The PDK used here is ASAP7 with modified .lib files: the timing, capacitance and power values were changed, while the .lef, .gds and wire RC files are unchanged. All results below are for the modified .lib, and differ from what the original PDK gives.

`config.mk`:
```
export PLATFORM = asap7
export DESIGN_NAME = btb_maintenance_controller
export DESIGN_NICKNAME = d
export VERILOG_FILES = /design/src/rtl/btb_maintenance_controller.sv
export SDC_FILE = /design/constraint.sdc
export NUM_CORES = 1
export LEC_CHECK = 0
export BC_NLDM_LIB_FILES = /design/modified/asap7sc7p5t_AO_RVT_FF_nldm_211120.lib /design/modified/asap7sc7p5t_INVBUF_RVT_FF_nldm_220122.lib /design/modified/asap7sc7p5t_OA_RVT_FF_nldm_211120.lib /design/modified/asap7sc7p5t_SIMPLE_RVT_FF_nldm_211120.lib /design/modified/asap7sc7p5t_SEQ_RVT_FF_nldm_220123.lib
export BUFFER_PORTS_ARGS = -buffer_cell BUFx2_ASAP7_75t_R
export CAP_MARGIN = 20
export CORE_UTILIZATION = 55
export CORNER = BC
export CTS_CLUSTER_SIZE = 12
export DETAILED_ROUTE_END_ITERATION = 12
export HOLD_SLACK_MARGIN = 2.0
export PLACE_DENSITY = 0.84
export SYNTH_ARGS = -nofsm -noshare
export SYNTH_HDL_FRONTEND = slang
export SYNTH_SLANG_ARGS = --single-unit
```
`constraint.sdc`:
```
# times in ps, capacitances in fF
create_clock -name clock -period 250 [get_ports clock]
set_input_delay 50 -clock clock [delete_from_list [all_inputs] [get_ports clock]]
set_output_delay 50 -clock clock [all_outputs]
set_load 0.5 [all_outputs]
```
`src/rtl/btb_maintenance_controller.sv`:
```
// BTB write-port owner: invalidation sweep (reset/flush) arbitrated against buffered branch updates.
// Latency: accepted update written 1 cycle later when idle; sweep clears one index per cycle.
// Backpressure: upd_ready low when the update FIFO is full, during flush_req, or in reset.
// Optional feature: BTB_SWEEP_ON_RESET_EN selects a post-reset invalidation sweep.

module sync_fifo #(
  parameter int W     = 8,
  parameter int DEPTH = 4
) (
  input  logic         clock,
  input  logic         reset_n,
  input  logic         clr,
  input  logic         push,
  input  logic [W-1:0] push_dat,
  input  logic         pop,
  output logic [W-1:0] head_dat,
  output logic         full,
  output logic         empty
);
  localparam int AW = $clog2(DEPTH);

  logic [W-1:0]  mem [DEPTH];
  logic [AW-1:0] rd_ptr;
  logic [AW-1:0] wr_ptr;
  logic [AW:0]   cnt;

  always_ff @(posedge clock or negedge reset_n) begin
    if (!reset_n) begin
      rd_ptr <= '0;
      wr_ptr <= '0;
      cnt    <= '0;
    end else if (clr) begin
      rd_ptr <= '0;
      wr_ptr <= '0;
      cnt    <= '0;
    end else begin
      if (push) wr_ptr <= wr_ptr + AW'(1);
      if (pop)  rd_ptr <= rd_ptr + AW'(1);
      cnt <= cnt + {{AW{1'b0}}, push} - {{AW{1'b0}}, pop};
    end
  end

  always_ff @(posedge clock) begin
    if (push && !clr) mem[wr_ptr] <= push_dat;
  end

  assign head_dat = mem[rd_ptr];
  assign full     = (cnt == (AW+1)'(DEPTH));
  assign empty    = (cnt == '0);
endmodule

module btb_maintenance_controller #(
  parameter int XLEN           = 32,
  parameter int BTB_INDEX_BITS = 8,
  parameter int UPD_FIFO_DEPTH = 4
) (
  input  logic                      clock,
  input  logic                      reset_n,
  input  logic                      flush_req,
  input  logic                      upd_valid,
  output logic                      upd_ready,
  input  logic [XLEN-1:0]           upd_pc,
  input  logic [XLEN-1:0]           upd_target,
  input  logic                      upd_taken,
  output logic                      btb_wr_en,
  output logic                      btb_wr_clear,
  output logic [BTB_INDEX_BITS-1:0] btb_wr_index,
  output logic [XLEN-1:0]           btb_wr_pc,
  output logic [XLEN-1:0]           btb_wr_target,
  output logic                      btb_wr_taken,
  output logic                      flush_busy,
  output logic                      predict_en
);
  typedef enum logic {IDLE, SWEEP} state_t;

  typedef struct packed {
    logic [XLEN-1:0] pc;
    logic [XLEN-1:0] target;
    logic            taken;
  } upd_t;

`ifdef BTB_SWEEP_ON_RESET_EN
  localparam state_t RESET_STATE = SWEEP;
`else
  localparam state_t RESET_STATE = IDLE;
`endif

  localparam logic [BTB_INDEX_BITS-1:0] LAST_IDX = '1;

  state_t                    state;
  logic [BTB_INDEX_BITS-1:0] sweep_idx;
  upd_t                      upd_in;
  upd_t                      fifo_head;
  upd_t                      wr_upd;
  logic                      fifo_full;
  logic                      fifo_empty;
  logic                      fifo_push;
  logic                      fifo_pop;
  logic                      upd_fire;
  logic                      wr_upd_vld;

  assign upd_in    = '{pc: upd_pc, target: upd_target, taken: upd_taken};
  assign upd_ready = !fifo_full && !flush_req && reset_n;
  assign upd_fire  = upd_valid && upd_ready;

  // Queued updates always go before new arrivals; an empty FIFO in IDLE is bypassed.
  assign fifo_pop   = (state == IDLE) && !flush_req && !fifo_empty;
  assign fifo_push  = upd_fire && ((state == SWEEP) || !fifo_empty);
  assign wr_upd_vld = fifo_pop || ((state == IDLE) && upd_fire && fifo_empty);
  assign wr_upd     = fifo_pop ? fifo_head : upd_in;

  sync_fifo #(
    .W     ($bits(upd_t)),
    .DEPTH (UPD_FIFO_DEPTH)
  ) u_upd_fifo (
    .clock    (clock),
    .reset_n  (reset_n),
    .clr      (flush_req),
    .push     (fifo_push),
    .push_dat (upd_in),
    .pop      (fifo_pop),
    .head_dat (fifo_head),
    .full     (fifo_full),
    .empty    (fifo_empty)
  );

  // sweep_idx holds the next index to clear; a flush issues index 0 on the sampling edge.
  always_ff @(posedge clock or negedge reset_n) begin
    if (!reset_n) begin
      state         <= RESET_STATE;
      sweep_idx     <= '0;
      btb_wr_en     <= 1'b0;
      btb_wr_clear  <= 1'b0;
      btb_wr_index  <= '0;
      btb_wr_pc     <= '0;
      btb_wr_target <= '0;
      btb_wr_taken  <= 1'b0;
      flush_busy    <= 1'b0;
    end else begin
      btb_wr_en     <= 1'b0;
      btb_wr_clear  <= 1'b0;
      btb_wr_index  <= '0;
      btb_wr_pc     <= '0;
      btb_wr_target <= '0;
      btb_wr_taken  <= 1'b0;
      flush_busy    <= 1'b0;
      if (flush_req) begin
        state        <= SWEEP;
        sweep_idx    <= BTB_INDEX_BITS'(1);
        btb_wr_en    <= 1'b1;
        btb_wr_clear <= 1'b1;
        flush_busy   <= 1'b1;
      end else if (state == SWEEP) begin
        sweep_idx    <= sweep_idx + BTB_INDEX_BITS'(1);
        btb_wr_en    <= 1'b1;
        btb_wr_clear <= 1'b1;
        btb_wr_index <= sweep_idx;
        flush_busy   <= 1'b1;
        if (sweep_idx == LAST_IDX) state <= IDLE;
      end else if (wr_upd_vld) begin
        btb_wr_en     <= 1'b1;
        btb_wr_index  <= wr_upd.pc[BTB_INDEX_BITS+1:2];
        btb_wr_pc     <= wr_upd.pc;
        btb_wr_target <= wr_upd.target;
        btb_wr_taken  <= wr_upd.taken;
      end
    end
  end

  // The state term keeps prediction off while held in reset with a pending reset sweep.
  assign predict_en = !flush_busy && (state != SWEEP);
endmodule

```
`asap7_excerpts/config.mk`:
```
# Excerpt of asap7/config.mk
# A value set with ?= is a default, which the design's own settings replace.
export DONT_USE_CELLS          = *x1p*_ASAP7* *xp*_ASAP7*
export DONT_USE_CELLS          += SDF* ICG*
export IO_PLACER_H             ?= M4
export IO_PLACER_V             ?= M5
export MIN_ROUTING_LAYER       ?= M2
export MIN_CLK_ROUTING_LAYER   ?= M4
export MAX_ROUTING_LAYER       ?= M7
```
`asap7_excerpts/tech.lef`:
```
# Excerpt of asap7/lef/asap7_tech_1x_201209.lef
LAYER M2
  TYPE ROUTING ;
  DIRECTION HORIZONTAL ;
  WIDTH 0.018 ;
  PITCH 0.045 0.036 ;
END M2
LAYER M3
  TYPE ROUTING ;
  DIRECTION VERTICAL ;
  PITCH 0.036 ;
  WIDTH 0.018 ;
END M3
LAYER M4
  TYPE ROUTING ;
  DIRECTION HORIZONTAL ;
  PITCH 0.048 ;
  WIDTH 0.024 ;
END M4
LAYER M5
  TYPE ROUTING ;
  DIRECTION VERTICAL ;
  PITCH 0.048 ;
  WIDTH 0.024 ;
END M5
LAYER M6
  TYPE ROUTING ;
  DIRECTION HORIZONTAL ;
  PITCH 0.064 ;
  WIDTH 0.032 ;
END M6
LAYER M7
  TYPE ROUTING ;
  DIRECTION VERTICAL ;
  PITCH 0.064 ;
  WIDTH 0.032 ;
  TYPE ROUTING ;
  DIRECTION VERTICAL ;
END M7
# Excerpt of asap7/lef/asap7sc7p5t_28_R_1x_220121a.lef
SITE asap7sc7p5t
  CLASS CORE ;
  SIZE 0.054 BY 0.270 ;
END asap7sc7p5t
```
`asap7_excerpts/setRC.tcl`:
```
# Excerpt of asap7/setRC.tcl
# kohm/um and fF/um, for estimates until the routed wires are extracted.
set_layer_rc -layer M2 -resistance 4.62311E-02 -capacitance 1.84542E-01
set_layer_rc -layer M3 -resistance 3.63251E-02 -capacitance 1.53955E-01
set_layer_rc -layer M4 -resistance 2.03083E-02 -capacitance 1.89434E-01
set_layer_rc -layer M5 -resistance 1.93005E-02 -capacitance 1.71593E-01
set_layer_rc -layer M6 -resistance 1.18619E-02 -capacitance 1.76146E-01
set_layer_rc -layer M7 -resistance 1.25311E-02 -capacitance 1.47030E-01
set_wire_rc -signal -resistance 3.23151E-02 -capacitance 1.73323E-01
set_wire_rc -clock -resistance 5.13971E-02 -capacitance 1.44549E-01
```
`asap7_excerpts/modified/cells.lib`:
```
/* Modified .lib (not the original ASAP7 values) */
/* Excerpt of the modified library that the flow read. It holds, for a selection of cell families,
   the type with the most total area after synthesis (run 1). Some cells of the worst setup path
   after synthesis (run 1) are included. Some of that path's arcs have their delay table, with only
   the index points near the path's slews and loads. Of an arc's conditions, only those that set its
   delay on the path are kept. Further tables are examples, with their first few index points only.
   Units and nominal conditions, the same in each file, are given once. Other cells, attributes and
   tables are omitted. */
/* /design/modified/asap7sc7p5t_AO_RVT_FF_nldm_211120.lib (modified) */
library (asap7sc7p5t_AO_RVT_FF_nldm_211120) {
  delay_model : table_lookup;
  capacitive_load_unit (1,ff);
  leakage_power_unit : "1pW";
  time_unit : "1ps";
  voltage_unit : "1V";
  nom_voltage : 0.77;
  lu_table_template (delay_template_7x7_x1) {
    variable_1 : input_net_transition;
    variable_2 : total_output_net_capacitance;
  }
  power_lut_template (power_template_7x7_x1) {
    variable_1 : input_transition_time;
    variable_2 : total_output_net_capacitance;
  }
  cell (AO21x1_ASAP7_75t_R) {
    area : 0.08748;
    leakage_power () {
      value : 169.771;
    }
    pin (Y) {
      direction : output;
      function : "(A1 * A2) + (B)";
      timing () {
        related_pin : "A1";
        timing_sense : positive_unate;
        timing_type : combinational;
        cell_rise (delay_template_7x7_x1) {
          index_1 ("5, 10");
          index_2 ("0.72, 1.44");
          values ( \
            "9.8444, 11.6605", \
            "10.5454, 12.3644" \
          );
        }
      }
      internal_power () {
        related_pin : "B";
        when : "(!A1 * !A2)";
        rise_power (power_template_7x7_x1) {
          index_1 ("5, 10");
          index_2 ("0.72, 1.44");
          values ( \
            "0.159441, 0.166941", \
            "0.151785, 0.157957" \
          );
        }
      }
    }
    pin (A1) {
      direction : input;
      capacitance : 0.533207;
    }
    pin (A2) {
      direction : input;
      capacitance : 0.545389;
    }
    pin (B) {
      direction : input;
      capacitance : 0.545638;
    }
  }
}
/* /design/modified/asap7sc7p5t_INVBUF_RVT_FF_nldm_220122.lib (modified) */
library (asap7sc7p5t_INVBUF_RVT_FF_nldm_211120) {
  lu_table_template (delay_template_7x7_x1) {
    variable_1 : input_net_transition;
    variable_2 : total_output_net_capacitance;
  }
  power_lut_template (power_template_7x7_x1) {
    variable_1 : input_transition_time;
    variable_2 : total_output_net_capacitance;
  }
  cell (BUFx2_ASAP7_75t_R) {
    area : 0.0729;
    leakage_power () {
      value : 151.343;
    }
    pin (Y) {
      direction : output;
      function : "A";
      timing () {
        related_pin : "A";
        timing_sense : positive_unate;
        timing_type : combinational;
        cell_fall (delay_template_7x7_x1) {
          index_1 ("5, 10, 20, 40");
          index_2 ("5.76, 11.52, 23.04");
          values ( \
            "21.3631, 28.9993, 43.8039", \
            "23.1344, 30.7683, 45.5893", \
            "26.5851, 34.1726, 48.9854", \
            "32.0995, 39.7867, 54.6184" \
          );
        }
      }
      internal_power () {
        related_pin : "A";
        rise_power (power_template_7x7_x1) {
          index_1 ("5, 10, 20");
          index_2 ("1.44, 2.88");
          values ( \
            "0.414565, 0.433484", \
            "0.402156, 0.418629", \
            "0.39162, 0.403129" \
          );
        }
      }
    }
    pin (A) {
      direction : input;
      capacitance : 0.571272;
    }
  }
  cell (INVx1_ASAP7_75t_R) {
    area : 0.04374;
    leakage_power () {
      value : 72.0818;
    }
    pin (Y) {
      direction : output;
      function : "!A";
      timing () {
        related_pin : "A";
        timing_sense : negative_unate;
        timing_type : combinational;
        cell_rise (delay_template_7x7_x1) {
          index_1 ("5, 10");
          index_2 ("0.72, 1.44");
          values ( \
            "4.16993, 5.75549", \
            "5.35659, 7.10565" \
          );
        }
      }
    }
    pin (A) {
      direction : input;
      capacitance : 0.752088;
    }
  }
}
/* /design/modified/asap7sc7p5t_OA_RVT_FF_nldm_211120.lib (modified) */
library (asap7sc7p5t_OA_RVT_FF_nldm_211120) {
  lu_table_template (delay_template_7x7_x1) {
    variable_1 : input_net_transition;
    variable_2 : total_output_net_capacitance;
  }
  cell (OA211x2_ASAP7_75t_R) {
    area : 0.11664;
    pin (Y) {
      direction : output;
      function : "(A1 * B * C) + (A2 * B * C)";
      timing () {
        related_pin : "C";
        timing_sense : positive_unate;
        timing_type : combinational;
        when : "(A1 * A2 * B)";
        cell_fall (delay_template_7x7_x1) {
          index_1 ("20, 40, 80");
          index_2 ("2.88, 5.76");
          values ( \
            "34.8739, 39.486", \
            "41.9706, 46.5695", \
            "54.2167, 59.0118" \
          );
        }
      }
    }
    pin (A1) {
      direction : input;
      capacitance : 0.643988;
    }
    pin (A2) {
      direction : input;
      capacitance : 0.678799;
    }
    pin (B) {
      direction : input;
      capacitance : 0.52005;
    }
    pin (C) {
      direction : input;
      capacitance : 0.532241;
    }
  }
  cell (OA21x2_ASAP7_75t_R) {
    area : 0.10206;
    leakage_power () {
      value : 239.154;
    }
    pin (Y) {
      direction : output;
      function : "(A1 * B) + (A2 * B)";
    }
    pin (A1) {
      direction : input;
      capacitance : 0.735845;
    }
    pin (A2) {
      direction : input;
      capacitance : 0.771703;
    }
    pin (B) {
      direction : input;
      capacitance : 0.757222;
    }
  }
}
/* /design/modified/asap7sc7p5t_SIMPLE_RVT_FF_nldm_211120.lib (modified) */
library (asap7sc7p5t_SIMPLE_RVT_FF_nldm_250407) {
  lu_table_template (delay_template_7x7) {
    variable_1 : input_net_transition;
    variable_2 : total_output_net_capacitance;
  }
  cell (AND2x2_ASAP7_75t_R) {
    area : 0.08748;
    pin (Y) {
      direction : output;
      function : "(A * B)";
      timing () {
        related_pin : "B";
        timing_sense : positive_unate;
        timing_type : combinational;
        cell_fall (delay_template_7x7) {
          index_1 ("20, 40");
          index_2 ("1.44, 2.88");
          values ( \
            "21.022, 23.5174", \
            "26.4092, 29.0624" \
          );
        }
      }
    }
    pin (A) {
      direction : input;
      capacitance : 0.718219;
    }
    pin (B) {
      direction : input;
      capacitance : 0.732804;
    }
  }
  cell (AND4x1_ASAP7_75t_R) {
    area : 0.10206;
    cell_leakage_power : 80.9292;
    leakage_power () {
      value : 80.9292;
    }
    pin (Y) {
      direction : output;
      function : "(A * B * C * D)";
    }
    pin (A) {
      direction : input;
      capacitance : 0.835139;
    }
    pin (B) {
      direction : input;
      capacitance : 0.779601;
    }
    pin (C) {
      direction : input;
      capacitance : 0.777381;
    }
    pin (D) {
      direction : input;
      capacitance : 0.800171;
    }
  }
  cell (FAx1_ASAP7_75t_R) {
    area : 0.20412;
    cell_leakage_power : 258.865;
    leakage_power () {
      value : 258.865;
    }
    pin (CON) {
      direction : output;
      function : "(!A * !B) + (!A * !CI) + (!B * !CI)";
      timing () {
        related_pin : "CI";
        timing_sense : negative_unate;
        timing_type : combinational;
        when : "(!A * B)";
        cell_rise (delay_template_7x7) {
          index_1 ("5, 10");
          index_2 ("0.72, 1.44");
          values ( \
            "9.70186, 12.497", \
            "10.7281, 13.5414" \
          );
        }
      }
    }
    pin (SN) {
      direction : output;
      function : "(A * B * !CI) + (A * !B * CI) + (!A * B * CI) + (!A * !B * !CI)";
    }
    pin (A) {
      direction : input;
      capacitance : 2.00241;
    }
    pin (B) {
      direction : input;
      capacitance : 2.19714;
    }
    pin (CI) {
      direction : input;
      capacitance : 1.61826;
    }
  }
  cell (NAND2x1_ASAP7_75t_R) {
    area : 0.08748;
    cell_leakage_power : 90.5483;
    leakage_power () {
      value : 90.5483;
    }
    pin (Y) {
      direction : output;
      function : "(!A) + (!B)";
      timing () {
        related_pin : "A";
        timing_sense : negative_unate;
        timing_type : combinational;
        cell_rise (delay_template_7x7) {
          index_1 ("5, 10, 20");
          index_2 ("0.72, 1.44, 2.88");
          values ( \
            "6.9019, 8.68391, 12.1479", \
            "8.36064, 10.1533, 13.6409", \
            "10.9419, 13.0749, 16.7" \
          );
        }
      }
    }
    pin (A) {
      direction : input;
      capacitance : 1.19767;
    }
    pin (B) {
      direction : input;
      capacitance : 1.19941;
    }
  }
  cell (NOR2x1_ASAP7_75t_R) {
    area : 0.08748;
    cell_leakage_power : 94.0394;
    leakage_power () {
      value : 94.0394;
    }
    pin (Y) {
      direction : output;
      function : "(!A * !B)";
      timing () {
        related_pin : "A";
        timing_sense : negative_unate;
        timing_type : combinational;
        cell_rise (delay_template_7x7) {
          index_1 ("5, 10");
          index_2 ("0.72, 1.44");
          values ( \
            "7.68816, 9.82867", \
            "9.06912, 11.278" \
          );
        }
      }
    }
    pin (A) {
      direction : input;
      capacitance : 1.03497;
    }
    pin (B) {
      direction : input;
      capacitance : 1.04898;
    }
  }
  cell (OR4x1_ASAP7_75t_R) {
    area : 0.10206;
    cell_leakage_power : 110.63;
    leakage_power () {
      value : 110.63;
    }
    pin (Y) {
      direction : output;
      function : "(A) + (B) + (C) + (D)";
      timing () {
        related_pin : "A";
        timing_sense : positive_unate;
        timing_type : combinational;
        cell_rise (delay_template_7x7) {
          index_1 ("5, 10");
          index_2 ("0.72, 1.44, 2.88");
          values ( \
            "10.6732, 12.877, 17.0099", \
            "12.1983, 14.4047, 18.5497" \
          );
        }
      }
    }
    pin (A) {
      direction : input;
      capacitance : 0.637222;
    }
    pin (B) {
      direction : input;
      capacitance : 0.595236;
    }
    pin (C) {
      direction : input;
      capacitance : 0.593964;
    }
    pin (D) {
      direction : input;
      capacitance : 0.61153;
    }
  }
  cell (TIEHIx1_ASAP7_75t_R) {
    area : 0.04374;
    cell_leakage_power : 1.62591;
    leakage_power () {
      value : 1.62591;
    }
    pin (H) {
      direction : output;
      function : "1";
    }
  }
  cell (XNOR2x2_ASAP7_75t_R) {
    area : 0.16038;
    cell_leakage_power : 401.349;
    leakage_power () {
      value : 401.349;
    }
    pin (Y) {
      direction : output;
      function : "(A * B) + (!A * !B)";
      timing () {
        related_pin : "A";
        timing_sense : negative_unate;
        timing_type : combinational;
        when : "!B";
        cell_fall (delay_template_7x7) {
          index_1 ("20, 40");
          index_2 ("1.44, 2.88");
          values ( \
            "34.7271, 37.8825", \
            "38.7138, 41.8697" \
          );
        }
      }
    }
    pin (A) {
      direction : input;
      capacitance : 1.38527;
    }
    pin (B) {
      direction : input;
      capacitance : 1.29836;
    }
  }
}
/* /design/modified/asap7sc7p5t_SEQ_RVT_FF_nldm_220123.lib (modified) */
library (asap7sc7p5t_SEQ_RVT_FF_nldm_220123) {
  lu_table_template (delay_template_7x7) {
    variable_1 : input_net_transition;
    variable_2 : total_output_net_capacitance;
  }
  power_lut_template (passive_power_template_7x1) {
    variable_1 : input_transition_time;
  }
  cell (DFFASRHQNx1_ASAP7_75t_R) {
    area : 0.37908;
    pin (QN) {
      direction : output;
      function : "IQN";
      timing () {
        related_pin : "CLK";
        timing_sense : non_unate;
        timing_type : rising_edge;
        cell_fall (delay_template_7x7) {
          index_1 ("5, 10, 20");
          index_2 ("1.44, 2.88");
          values ( \
            "51.7641, 59.8484", \
            "53.7317, 61.817", \
            "57.3106, 65.4068" \
          );
        }
      }
    }
    pin (CLK) {
      direction : input;
      capacitance : 0.568562;
    }
    pin (D) {
      direction : input;
      capacitance : 0.704475;
    }
    pin (RESETN) {
      direction : input;
      capacitance : 0.907287;
    }
    pin (SETN) {
      direction : input;
      capacitance : 1.31584;
    }
    ff (IQN,IQNN) {
      clear : "!SETN";
      clocked_on : "CLK";
      next_state : "!D";
      preset : "!RESETN";
    }
  }
  cell (DFFHQNx1_ASAP7_75t_R) {
    area : 0.2916;
    leakage_power () {
      value : 200.428;
    }
    pin (QN) {
      direction : output;
      function : "IQN";
    }
    pin (CLK) {
      direction : input;
      capacitance : 0.589871;
      internal_power () {
        when : "(!D * !QN)";
        fall_power (passive_power_template_7x1) {
          index_1 ("5, 10");
          values ( \
            "1.05111, 1.04263" \
          );
        }
      }
    }
    pin (D) {
      direction : input;
      capacitance : 0.702125;
    }
    ff (IQN,IQNN) {
      clocked_on : "CLK";
      next_state : "!D";
    }
  }
}
```
The following results are with the modified .lib, not the original.
* Word level (Yosys, flattened, before mapping)
Memory sizes are Yosys's and may differ from the RTL's. Index checks and enable logic that the tools add are counted.
Word-level totals: flip-flop bits (word level) 91, memory bits (writable) 260, input bits 69, output and inout bits 78, word-level logic and storage cells 70, memories 1
Cells by class: $add $sub $neg 5, equality and inequality tests 2, mux-type cells 30, bitwise logic cells 1, reduce and logical (&&, ||, !) cells 20
Memory list:
- u_upd_fifo.mem | depth 4, bits a word 65, rd ports 1, clocked after memory_dff 0, wr ports 1, RTL line 22 | logic [W-1:0] mem [DEPTH];
Operator list (number):
- two-way mux 32 bit | 6
- two-way mux 65 bit | 1
- two-way mux 8 bit | 5
- two-way mux 1 bit | 13
- logical AND 1 bit | 10
- adder 8 x 1 -> 8 bit, second input constant | 1
- == test 8 bit, second input constant | 1
- two-way mux 2 bit | 4
- nonzero test 2 bit | 3
- adder 2 x 1 -> 2 bit, second input constant | 2
- logical NOT 1 bit | 4
- adder 3 x 1 -> 3 bit | 1
- == test 3 bit, second input constant | 1
- logical NOT 3 bit | 1
- two-way mux 3 bit | 1
- subtractor 3 x 1 -> 3 bit | 1
- logical OR 1 bit | 2
- NOT 1 bit | 1

* Longest topological paths before layout
Gate-level depths: netlist (run 1).
depth after elaboration 11, gate-level depth with buffers 10, gate-level depth less buffers 8

* Hierarchy
From an unflattened synthesis (run 1), not the netlist that was laid out.
Second synthesis, totals: cells, all modules 2053, area, all modules 257.220 µm²
By module, submodules not included:
- sync_fifo | times used 1, cells an instance 1593, area each 192.893 µm², sequential area each 78.470 µm²
- btb_maintenance_controller | times used 1, cells an instance 460, area each 64.327 µm², sequential area each 31.843 µm²

* Worst setup path after synthesis (run 1)
OpenSTA, ideal clock, no wires.
path kind flip-flop to flip-flop, start point reg state, end point reg u_upd_fifo.cnt[2], setup time 18.9 ps, arrival 262.8 ps, required time 231.1 ps, path slack -31.6 ps, cell stages (with the launch flop) 9, path buffers 2, period minus slack after synthesis 281.6 ps, path through DFFASRHQNx1 BUFx2 OA211x2 BUFx2 AND2x2 FAx1 XNOR2x2 XNOR2x2 AND2x2
On the way: word-level cells in the longest chain between the ends 5, elaborated cells on any way between the ends 8, classes of those cells add/sub (2); mux (1); bitwise (1); reduce/logical (4)
RTL lines:
- from (decl) | RTL line 90 | state_t state;
- from (signal assigned) | RTL line 130 | state <= RESET_STATE;
- from (signal assigned) | RTL line 148 | state <= SWEEP;
- from (signal assigned) | RTL line 159 | if (sweep_idx == LAST_IDX) state <= IDLE;
- logical OR 1 bit or NOT 1 bit (tied branches) | RTL line 108, 107
- logical AND 1 bit, on equally long branches | RTL line 108, 107
- adder 3 x 1 -> 3 bit or logical AND 1 bit (tied branches) | RTL line 39, 107
- subtractor 3 x 1 -> 3 bit * | RTL line 39 | cnt <= cnt + {{AW{1'b0}}, push} - {{AW{1'b0}}, pop};
- two-way mux 3 bit * | RTL line 32 | end else if (clr) begin
- to (signal assigned) | RTL line 39
- to (decl) | RTL line 25 | logic [AW:0] cnt;
Mark *: on every way between the ends. The rest lies on a longest branch, timed or not. A chain may end at the register's enable or synchronous reset.

* Worst setup path in the final report (run 1)
start point reg u_upd_fifo.cnt[1], end point out upd_ready
On the way: word-level cells in the longest chain between the ends 4
RTL lines:
- == test 3 bit | RTL line 48 | assign full = (cnt == (AW+1)'(DEPTH));
- logical NOT 1 bit | RTL line 103 | assign upd_ready = !fifo_full && !flush_req && reset_n;
- logical AND 1 bit (2 in series) | RTL line 103
- to (decl) | RTL line 61 | output logic upd_ready,
Every way passes these cells.

* The excerpt's cells in the synthesized netlist (run 1)
Cells by type:
- DFFHQNx1 | number 260, area of all instances 75.816 µm²
- DFFASRHQNx1 | number 91, area of all instances 34.496 µm²
- AO21x1 | number 257, area of all instances 22.482 µm²
- BUFx2 | number 218, area of all instances 15.892 µm²
- INVx1 | number 349, area of all instances 15.265 µm²
- OR4x1 | number 135, area of all instances 13.778 µm²
- OA21x2 | number 134, area of all instances 13.676 µm²
- AND4x1 | number 132, area of all instances 13.472 µm²
- OA211x2 | number 76, area of all instances 8.865 µm²
- NAND2x1 | number 82, area of all instances 7.173 µm²
- NOR2x1 | number 61, area of all instances 5.336 µm²
- XNOR2x2 | number 4, area of all instances 0.642 µm²
- AND2x2 | number 6, area of all instances 0.525 µm²
- FAx1 | number 1, area of all instances 0.204 µm²
- TIEHIx1 | number 1, area of all instances 0.044 µm²
- types not in the excerpt (18) | number 129, area of all instances 15.907 µm²
- total | number 1936, area of all instances 243.573 µm²

* Slew, load and delay along the worst setup path after synthesis (run 1)
OpenSTA, ideal clock, no wires.
Start of the path: path kind flip-flop to flip-flop, launch clock arrival 0.0 ps
Arc by arc:
- DFFASRHQNx1 | timing arc CLK -> QN, transitions rise -> fall, input slew 0.0 ps, load 2.16 fF, arc delay 53.8 ps
- BUFx2 | timing arc A -> Y, transitions fall -> fall, input slew 29.4 ps, load 8.26 fF, arc delay 32.5 ps
- OA211x2 | timing arc C -> Y, transitions fall -> fall, input slew 26.1 ps, load 3.43 fF, arc delay 37.9 ps
- BUFx2 | timing arc A -> Y, transitions fall -> fall, input slew 16.3 ps, load 7.11 fF, arc delay 27.1 ps
- AND2x2 | timing arc B -> Y, transitions fall -> fall, input slew 22.7 ps, load 1.62 fF, arc delay 22.1 ps
- FAx1 | timing arc CI -> CON, transitions fall -> rise, input slew 8.9 ps, load 1.38 fF, arc delay 13.1 ps
- XNOR2x2 | timing arc A -> Y, transitions rise -> fall, input slew 23.7 ps, load 1.18 fF, arc delay 34.9 ps
- XNOR2x2 | timing arc B -> Y, transitions fall -> rise, input slew 9.9 ps, load 0.73 fF, arc delay 25.4 ps
- AND2x2 | timing arc B -> Y, transitions rise -> rise, input slew 8.8 ps, load 0.70 fF, arc delay 16.1 ps
At the end point: arrival 262.8 ps, required time 231.1 ps, path slack -31.6 ps

The following results are with the modified .lib, not the original.
==> results.json, run 1 <==
{
  "yosysMostFrequentCell": "INVx1",
  "syn-cell-area_um2": 244,
  "slowest_delay_ps": 58,
  "wl_m3_um": 2880,
  "die-area_um2": 531,
  "grt_pass1_vias": 17200,
  "ys_types": 33,
  "route.m4.wl_um": 821,
  "place_hpwl_um": 3290,
  "setup_violations": 56,
  "r2r-start": "u_upd_fifo.cnt[2]",
  "die_h_um": 23.0,
  "clock_skew_ps": 6.21,
  "slew_viol_final": 0,
  "hold_path_class": "in2reg",
  "cp.required_ps": 200,
  "grt_max_degree": 111,
  "cts_root_buffer": "BUFx4",
  "postSynthCellCount": 1936,
  "reg2regPathDepth": 6,
  "io_buffers": 146,
  "yosys.area.top_type": "DFFHQNx1",
  "cts_tree": "built",
  "ys_top_cells_by_area": "DFFHQNx1 31%, DFFASRHQNx1 14%, AO21x1 9.2%, BUFx2 6.5%, INVx1 6.3%",
  "cp_max_fo": 2,
  "n_antenna_cell": 0,
  "gr-total-overflow": 0,
  "nets": 2291,
  "worst_slew_margin_rel_pct": 41.5,
  "synth_top_flop_cell": "DFFHQNx1",
  "synth_top_area_share_pct": 31.1,
  "yosysWarnings": 1,
  "drtPass1Iterations": 4,
  "worstMarginPinSlew_ps": 187,
  "syn_avg_cell_area_um2": 0.126,
  "viasPerCell": 7.85,
  "crit_type": "reg2out",
  "wl_um": 5770,
  "yosysSeqAreaShare_pct": 45.3,
  "post-route-period-util_pct": 113,
  "slowest_stage": "DFFASRHQNx1",
  "core_area_um2": 437,
  "maxCapViolations": 0,
  "drt_iter0_drc": 562,
  "rsz0062_at_grt": "yes",
  "grt_util_all_layers_pct": 12.5,
  "arrival_ps": 232,
  "violations": "setup timing",
  "die_w_um": 23.0,
  "cts.sinks": 351,
  "cp_cell_sequence": "NAND2x1 -> BUFx3 -> OR2x6 -> AND3x1 -> BUFx3",
  "period_minus_slack_ps": 282,
  "fin_area_um2": 278,
  "wl_per_cell_um": 2.40,
  "hold_start": "upd_pc[7]",
  "grt_pass1_wl_um": 8710,
  "rrSetupSlack_ps": -8,
  "fin_ws_ps": -32.2,
  "clk_latency_ps": 85,
  "gp_congestion": 0.551,
  "min_delay_worst_endpoint": "u_upd_fifo.mem[0][40]",
  "crit_path_end_kind": "output pin",
  "placed_cell_area_um2": 252,
  "yosys_register_bits": 351,
  "m2Wirelength_um": 1900,
  "dr_total_vias": 18900,
  "critPathLaunchType": "register",
  "p_leak_nw": 289,
  "fin_util_pct": 63.6,
  "postRouteAntennaNets": 0,
  "max_clock_freq_mhz": 3540,
  "async_flop_share_pct": 25.9,
  "drc": 0,
  "synthTopCellsByCount": "349 x INVx1, 260 x DFFHQNx1, 257 x AO21x1",
  "io_pins": 147,
  "hold_violations": 0,
  "synthToLayoutAreaGrowth_pct": 14.1,
  "start_util_pct": 55.8,
  "drive_gt1_share_pct": 31.4,
  "rr_endpoint": "u_upd_fifo.mem[3][38]",
  "pwr_density_cell_mw_per_mm2": 26900,
  "vdd_drop_max_mv": 9.56,
  "fp-row-count": 77,
  "whs_path_depth": 4,
  "numCtsBuffers": 43,
  "cp_common_cell": "BUFx3",
  "clockBufferDepth": 3,
  "outcome": "finished, violations left",
  "cts_max_level": 2,
  "path_clk_slew_ps": 13
}
==> metrics by stage <==
| step | instances | hold WS, ps | TNS, ps | power, mW | worst slack, ps |
|---|---|---|---|---|---|
| floorplan | 2026 | 28.4 | -12.4 | 4.54 | -12.4 |
| global route | 2409 | 2.14 | -184 | 7.59 | -41.7 |
| CTS | 2384 | 2.02 | -33.3 | 7.44 | -32.3 |
| detailed placement | 2152 | 42.3 | -875 | 4.68 | -10.7 |
| finish | 2409 | 6.96 | -206 | 7.47 | -32.2 |
| global placement | 2152 | 41.9 | -590 | 4.67 | -8.84 |
==> placed cells by master (no fill, tap or decap), types with 3 or more instances in the layout <==
cell type | Yosys | layout
DFFHQNx1 | 260 | 260
BUFx6f | 7 | 34
NOR2x1 | 61 | 59
NAND2x1 | 82 | 80
BUFx4f | 7 | 5
BUFx12f | 6 | 5
BUFx2 | 218 | 305
XNOR2x2 | 4 | 4
OA21x2 | 134 | 134
BUFx4 | 0 | 15
AND4x1 | 132 | 130
AND4x2 | 1 | 3
AND3x1 | 12 | 11
INVx1 | 349 | 350
OR3x1 | 9 | 9
AND2x2 | 6 | 4
BUFx3 | 5 | 59
BUFx8 | 0 | 40
TIEHIx1 | 1 | 91
OR4x1 | 135 | 134
AO32x1 | 58 | 58
OAI21x1 | 4 | 4
AO221x1 | 9 | 9
AO21x1 | 257 | 257
OA211x2 | 76 | 76
DFFASRHQNx1 | 91 | 91
==> cells by family after synthesis <==
| group | share of synthesized area (%) |
|---|---|
| AO/OA/AOI/OAI | 22.2 |
| XOR/XNOR | 0.329 |
| adder cells (fa/ha/maj) | 0.0838 |
| buffers and inverters | 14.4 |
| flip-flops | 45.3 |
| other | 0.0180 |
| AND/OR/NAND/NOR | 17.7 |
==> sequential cells by signal (all words and copies together) (netlist names) <==
register	flops
btb_wr_taken	1
u_upd_fifo.rd_ptr	2
btb_wr_pc	32
btb_wr_index	8
btb_wr_en	1
u_upd_fifo.wr_ptr	2
btb_wr_target	32
u_upd_fifo.mem	260
sweep_idx	8
u_upd_fifo.cnt	3
flush_busy	1
state	1
==> final cells by class <==
type                            instances  area, um2
Timing Repair Buffer                  392       33.9
Tap cell                              154       4.49
Inverter                              349       15.3
Clock buffer                           77       10.7
Fill cell                            2152        159
Multi-Input combinational cell        993       99.1
Sequential cell                       351        110
Tie cell                               91       3.98
Clock inverter                          2      0.117
==> critical path: cells and delay by family, from the launching register on <==
family        cells  cell delay, ps
buf+inv           2              34
simple gates      3              54
flops             1              58
==> metal layers <==
metal  share of wire (%)  up-vias  GRT usage [%]
M1                     -     7040              -
M2                    33    10000           28.8
M3                    50     1630           26.2
M4                    14      189           3.33
M5                   2.7        7           2.33
M6                 0.035        4         0.0233
M7                  0.21        -          0.264
==> what timing repair did <==
action                     CTS  global route
setup buffers                8            10
hold endpoints to repair   321            17
pin swaps                    2             9
resized for setup            8            16
setup endpoints to repair   10           124
hold buffers               145            10
cloned                       0             5
==> power breakdown <==
part | leakage (nW) | internal [mW] | switching, mW
clock network | 15.7 | 1.93 | 0.824
logic | 206 | 0.785 | 0.421
registers | 67.5 | 3.34 | 0.169
==> worst max path at each step <==
stage | from | to | slack, ps | depth (start not counted)
3_3_place_gp | flush_req | u_upd_fifo.mem[1][21] | -9 | 7
4_1_cts | u_upd_fifo.cnt[0] | upd_ready | -32 | 5
2_1_floorplan | state | u_upd_fifo.cnt[2] | -12 | 8
3_5_place_dp | flush_req | u_upd_fifo.mem[1][21] | -11 | 7
5_1_grt | u_upd_fifo.cnt[1] | upd_ready | -42 | 5
6_report | u_upd_fifo.cnt[1] | upd_ready | -32 | 5
No activity file was read; power rests on OpenSTA's default activity.
==> inputs of run 2 (changes only) <==
--- a/config.mk
+++ b/config.mk
@@ -6,7 +6,7 @@
 export NUM_CORES = 1
 export LEC_CHECK = 0
 export BC_NLDM_LIB_FILES = /design/modified/asap7sc7p5t_AO_RVT_FF_nldm_211120.lib /design/modified/asap7sc7p5t_INVBUF_RVT_FF_nldm_220122.lib /design/modified/asap7sc7p5t_OA_RVT_FF_nldm_211120.lib /design/modified/asap7sc7p5t_SIMPLE_RVT_FF_nldm_211120.lib /design/modified/asap7sc7p5t_SEQ_RVT_FF_nldm_220123.lib
-export BUFFER_PORTS_ARGS = -buffer_cell BUFx2_ASAP7_75t_R
+export BUFFER_PORTS_ARGS = -buffer_cell BUFx3_ASAP7_75t_R
 export CAP_MARGIN = 20
 export CORE_UTILIZATION = 55
 export CORNER = BC
The following results are with the modified .lib, not the original.
==> run 2 against run 1 <==
Compared with the run above: the flow still finishes with violations (setup timing); clock skew down 0.080 ps; critical path depth unchanged; core utilization rose by 0.17 points; critical endpoint unchanged; largest power group unchanged.
==> results.json, run 2 (same netlist as run 1, synthesis figures left out) <==
{
  "path_clk_slew_ps": 14,
  "post-place-cells": 2150,
  "setup_violations": 28,
  "pwr_density_cell_mw_per_mm2": 27000,
  "synthToLayoutAreaGrowth_pct": 14.4,
  "grt_pass1_wl_um": 8760,
  "die-area_um2": 531,
  "cts.sinks": 351,
  "maxCapViolations": 0,
  "worst_slew_margin_rel_pct": 42.5,
  "critPathLaunchType": "register",
  "wl_per_cell_um": 2.38,
  "fin_ws_ps": -29.6,
  "io_buffers": 146,
  "period_minus_slack_ps": 280,
  "gp_congestion": 0.568,
  "m2Wirelength_um": 1810,
  "layout_top_registers": "u_upd_fifo.mem: 260 flops, btb_wr_pc: 32 flops, btb_wr_target: 32 flops",
  "io_pins": 147,
  "rsz0062_at_grt": "yes",
  "hold_path_class": "in2reg",
  "fp-row-count": 77,
  "vdd_drop_max_mv": 8.65,
  "slew_viol_final": 0,
  "crit_path_end_kind": "output pin",
  "clockBufferDepth": 3,
  "post-route-period-util_pct": 112,
  "drt_iter0_drc": 602,
  "violations": "setup timing",
  "wl_um": 5730,
  "drc": 0,
  "grt_max_degree": 88,
  "place_hpwl_um": 3280,
  "holdWs_ps": 7.69,
  "regArea_um2": 110,
  "drtPass1Iterations": 5,
  "top_register": "u_upd_fifo.mem",
  "arrival_ps": 230,
  "numCtsBuffers": 43,
  "drive_gt1_share_pct": 31.6,
  "cp_cell_sequence": "NAND2x1 -> BUFx3 -> OR2x6 -> AND3x4 -> BUFx3",
  "die_w_um": 23.0,
  "crit_type": "reg2out",
  "n_antenna_cell": 0,
  "nets": 2296,
  "cp.required_ps": 200,
  "dr_total_vias": 19000,
  "route.m4.wl_um": 887,
  "cts_tree": "built",
  "slowest_stage": "DFFASRHQNx1",
  "final_cells": 2412,
  "gr-total-overflow": 0,
  "wl_m3_um": 2860,
  "cts_root_buffer": "BUFx4",
  "grt_util_all_layers_pct": 12.6,
  "multiInputGateArea_um2": 99.0,
  "nFillCells": 2102,
  "cp_max_fo": 2,
  "slowest_delay_ps": 58,
  "final_common_cell": "INVx1",
  "core_area_um2": 437,
  "cts_max_level": 2,
  "start_util_pct": 55.8,
  "clock_skew_ps": 6.13,
  "p_leak_nw": 289,
  "die_h_um": 23.0,
  "postRouteAntennaNets": 0,
  "hold_violations": 0,
  "clk_latency_ps": 84,
  "max_clock_freq_mhz": 3580,
  "viasPerCell": 7.86,
  "mostFrequentLayoutCells": "349 x INVx1, 260 x DFFHQNx1, 257 x AO21x1",
  "outcome": "finished, violations left",
  "largest_reg_flops": 260,
  "worstMarginPinSlew_ps": 184,
  "grt_pass1_vias": 17200,
  "cp_common_cell": "BUFx3"
}
run 2: cell count changes in the layout (fill, tap and decap cells not counted), moves of 4 or more:
cell     delta
BUFx3     +141
BUFx12f     -4
BUFx2     -128
BUFx4       -7
run 2: power breakdown:
part	switching [mW]	leakage (nW)	total (mW)	internal (mW)
logic	0.423	205	1.23	0.805
registers	0.167	67.5	3.50	3.34
clock network	0.842	16.1	2.79	1.94
total	1.43	289	7.52	6.08
run 2: final timing paths:
check	slack (ps)	end	from	cells past startpoint
worst min-delay path	8	btb_wr_target[6]	upd_target[6]	4
worst max-delay path	-30	upd_ready	u_upd_fifo.cnt[1]	5
max in group asynchronous	128	btb_wr_pc[17]	reset_n	5
worst max register to register	-12	u_upd_fifo.mem[1][36]	u_upd_fifo.cnt[1]	7
min in group asynchronous	8	u_upd_fifo.rd_ptr[1]	reset_n	4
worst min register to register	43	u_upd_fifo.mem[3][0]	u_upd_fifo.mem[3][0]	1
run 2: per-stage QoR:
stage	power [mW]	utilization, %	TNS (ps)	area [um2]	setup slack [ps]
finish	7.52	63.8	-251	279	-29.6
detailed placement	4.69	58.0	-101	253	-5.46
global placement	4.67	58.0	-31.6	253	-2.67
global route	7.65	63.8	-43.0	279	-41.6
floorplan	4.54	-	-12.4	248	-12.4
CTS	7.48	63.0	-40.4	275	-40.4
run 2: layer usage:
metal	track usage, %	vias up	part of all wire [%]
M1	-	7045	-
M7	0	-	0
M6	0	0	0.017
M5	2.44	4	3.0
M2	28.6	9929	32
M3	26.4	1778	50
M4	3.83	210	15
run 2: repair_timing:
action	in CTS	in global routing
setup buffers	8	6
setup endpoints to repair	34	60
gates cloned	0	2
pin swaps	1	2
endpoints found under the hold margin	355	35
hold buffers	136	35
resized for setup	2	3
run 2: cell type report:
type / instances / share of cell area [%]
flip-flops and latches: 351 / 39.6
clock inverters: 5 / 0.126
tie cells: 91 / 1.43
well taps: 154 / 1.61
clock buffers: 72 / 3.82
inverters: 349 / 5.48
multi-input cells: 992 / 35.5
repair buffers: 398 / 12.4
run 2: critical path, delay by kind of cell, from the launching register on:
family	cells	cell delay, ps
simple gates	3	55
flops	1	58
buf+inv	2	31
==> inputs of run 3 (changes only) <==
--- a/config.mk
+++ b/config.mk
@@ -7,7 +7,6 @@
 export LEC_CHECK = 0
 export BC_NLDM_LIB_FILES = /design/modified/asap7sc7p5t_AO_RVT_FF_nldm_211120.lib /design/modified/asap7sc7p5t_INVBUF_RVT_FF_nldm_220122.lib /design/modified/asap7sc7p5t_OA_RVT_FF_nldm_211120.lib /design/modified/asap7sc7p5t_SIMPLE_RVT_FF_nldm_211120.lib /design/modified/asap7sc7p5t_SEQ_RVT_FF_nldm_220123.lib
 export BUFFER_PORTS_ARGS = -buffer_cell BUFx3_ASAP7_75t_R
-export CAP_MARGIN = 20
 export CORE_UTILIZATION = 55
 export CORNER = BC
 export CTS_CLUSTER_SIZE = 12
==> constraint.sdc (replaced) <==
# times in ps, capacitances in fF
create_clock -name clock -period 250 [get_ports clock]
set_input_delay 12.5 -clock clock [delete_from_list [all_inputs] [get_ports clock]]
set_output_delay 12.5 -clock clock [all_outputs]
set_load 0.5 [all_outputs]
The following results are with the modified .lib, not the original.
==> run 3 against run 2 <==
Compared with the run above: the run still ends with setup timing unresolved; setup slack lost 12 ps; sequential power is essentially flat; critical path depth fell by 1; cell count increased by 6.8%; worst hold slack lost 0.68 ps; clock-buffer cell count increased by 5; clock skew down 0.86 ps; total power increased by 1.8%; register-to-register slack got worse by 29 ps; core utilization increased by 2.7 points; critical path type is now reg2reg; highest routed layer is now M5.
==> results.json, run 3 (same netlist as run 1, synthesis figures left out) <==
{
  "postRouteAntennaNets": 0,
  "clockBufferDepth": 3,
  "gr-total-overflow": 0,
  "fin_util_pct": 66.5,
  "grt_max_degree": 115,
  "gp_congestion": 0.574,
  "clk_latency_ps": 84,
  "rrSetupSlack_ps": -41,
  "final_common_cell": "BUFx2",
  "violations": "setup timing",
  "min_delay_worst_endpoint": "btb_wr_target[23]",
  "pwr_density_cell_mw_per_mm2": 26400,
  "hold_path_class": "in2reg",
  "arrival_ps": 367,
  "cts_max_level": 2,
  "post-place-cells": 2146,
  "cts_tree": "built",
  "pwr-share-clk_pct": 37.1,
  "wl_per_cell_um": 2.21,
  "drc": 0,
  "final_cells": 2575,
  "path_clk_slew_ps": 14,
  "die_w_um": 23.0,
  "cp_cell_sequence": "BUFx24 -> OA211x2 -> AO21x1 -> AO32x1",
  "grt_pass1_vias": 18100,
  "worstMarginPinSlew_ps": 275,
  "slowest_delay_ps": 66,
  "dr_total_vias": 19300,
  "p_comb_share_pct": 17.1,
  "hold_violations": 0,
  "p_sw_mw": 1.42,
  "fp-row-count": 77,
  "critPathLaunchType": "register",
  "worst_slew_margin_rel_pct": 14.0,
  "holdWs_ps": 7.01,
  "synthToLayoutAreaGrowth_pct": 19.2,
  "cp_max_fo": 114,
  "seqPwrFrac_pct": 45.8,
  "grt_util_all_layers_pct": 12.8,
  "cts_root_buffer": "BUFx4",
  "n_antenna_cell": 0,
  "power.internal_mw": 6.23,
  "place_ws_ps": 6.60,
  "outcome": "finished, violations left",
  "p_leak_nw": 301,
  "place_hpwl_um": 3220,
  "viasPerCell": 7.50,
  "cp.required_ps": 326,
  "drtPass1Iterations": 6,
  "nets": 2458,
  "die_h_um": 23.0,
  "crit_type": "reg2reg",
  "maxCapViolations": 0,
  "layout_top_registers": "u_upd_fifo.mem: 260 flops, btb_wr_pc: 32 flops, btb_wr_target: 32 flops",
  "die-area_um2": 531,
  "max_clock_freq_mhz": 3430,
  "cts.sinks": 351,
  "hold_start": "upd_target[23]",
  "top_register": "u_upd_fifo.mem",
  "io_buffers": 146,
  "vdd_drop_max_mv": 9.51,
  "slew_viol_final": 0,
  "period_minus_slack_ps": 291,
  "rr_endpoint": "btb_wr_target[17]",
  "largest_reg_flops": 260,
  "post-route-period-util_pct": 117,
  "clock_skew_ps": 5.27,
  "reg2regPathDepth": 4,
  "drive_gt1_share_pct": 36.1,
  "grt_pass1_wl_um": 8990,
  "start_util_pct": 55.8,
  "wl_um": 5680,
  "io_pins": 147,
  "slowest_stage": "DFFASRHQNx1",
  "drt_iter0_drc": 496,
  "whs_path_depth": 7,
  "r2r-start": "u_upd_fifo.rd_ptr[1]",
  "setup_violations": 64,
  "fin_ws_ps": -41.4,
  "mostFrequentLayoutCells": "350 x BUFx2, 349 x INVx1, 260 x DFFHQNx1",
  "swShare_pct": 18.6,
  "numCtsBuffers": 42,
  "core_area_um2": 437,
  "crit_path_end_kind": "register"
}
## run 3: timing repair
item | CTS | global route
endpoints found under the setup margin | 1 | 75
gates resized for setup | 1 | 7
setup buffers | 6 | 2
pin swaps | 2 | 5
gates cloned | 1 | 0
hold buffers | 341 | 4
endpoints found under the hold margin | 441 | 4
## run 3: layout make-up
cell class / instances / area, um2
timing repair buffer: 560 / 46.2
fill: 2146 / 146
clock buffer: 77 / 11.2
tie: 91 / 3.98
sequential: 351 / 110
tap: 154 / 4.49
inverter: 349 / 15.3
multi-input combinational: 993 / 98.9
## run 3: per-layer routing
| layer | routed length [um] | part of all wire [%] | global-route usage, % | vias up |
|---|---|---|---|---|
| M7 | 0 | 0 | 0 | - |
| M6 | 0 | 0 | 0 | 0 |
| M5 | 147 | 2.6 | 2.44 | 0 |
| M4 | 817 | 14 | 3.49 | 169 |
| M3 | 2860 | 50 | 27.3 | 1626 |
| M2 | 1860 | 33 | 29.0 | 10100 |
| M1 | - | - | - | 7371 |
## run 3: through the flow
| step | setup TNS [ps] | area [um2] | total power, mW |
|---|---|---|---|
| after floorplan | -12.3 | 248 | 4.54 |
| after global placement | 0 | 253 | 4.67 |
| after detailed placement | 0 | 253 | 4.69 |
| after CTS | 0 | 290 | 7.64 |
| after global routing | -667 | 290 | 7.79 |
| final | -1492 | 290 | 7.65 |
## run 3: worst max-delay path by stage
stage	start	end	slack (ps)	cells past startpoint
finish	u_upd_fifo.rd_ptr[1]	btb_wr_target[17]	-41	4
global route	u_upd_fifo.cnt[0]	u_upd_fifo.mem[1][21]	-23	6
CTS	u_upd_fifo.cnt[0]	btb_wr_index[1]	1	5
detailed placement	state	btb_wr_index[1]	7	4
global placement	state	btb_wr_index[2]	13	4
floorplan	state	u_upd_fifo.cnt[2]	-12	8
## run 3: critical path, delay by kind of cell (launching register included)
family	cells	cell delay, ps
buffers and inverters	1	36
flip-flops	1	66
AO/OA/AOI/OAI	3	95
## run 3: power by group through the flow
stage | combinational [mW] | clock, mW | sequential, mW
6_report | 1.31 | 2.84 | 3.50
4_1_cts | 1.30 | 2.84 | 3.50
5_1_grt | 1.35 | 2.92 | 3.51
3_3_place_gp | 1.09 | 0 | 3.58
2_1_floorplan | 0.970 | 0 | 3.57
3_5_place_dp | 1.10 | 0 | 3.59
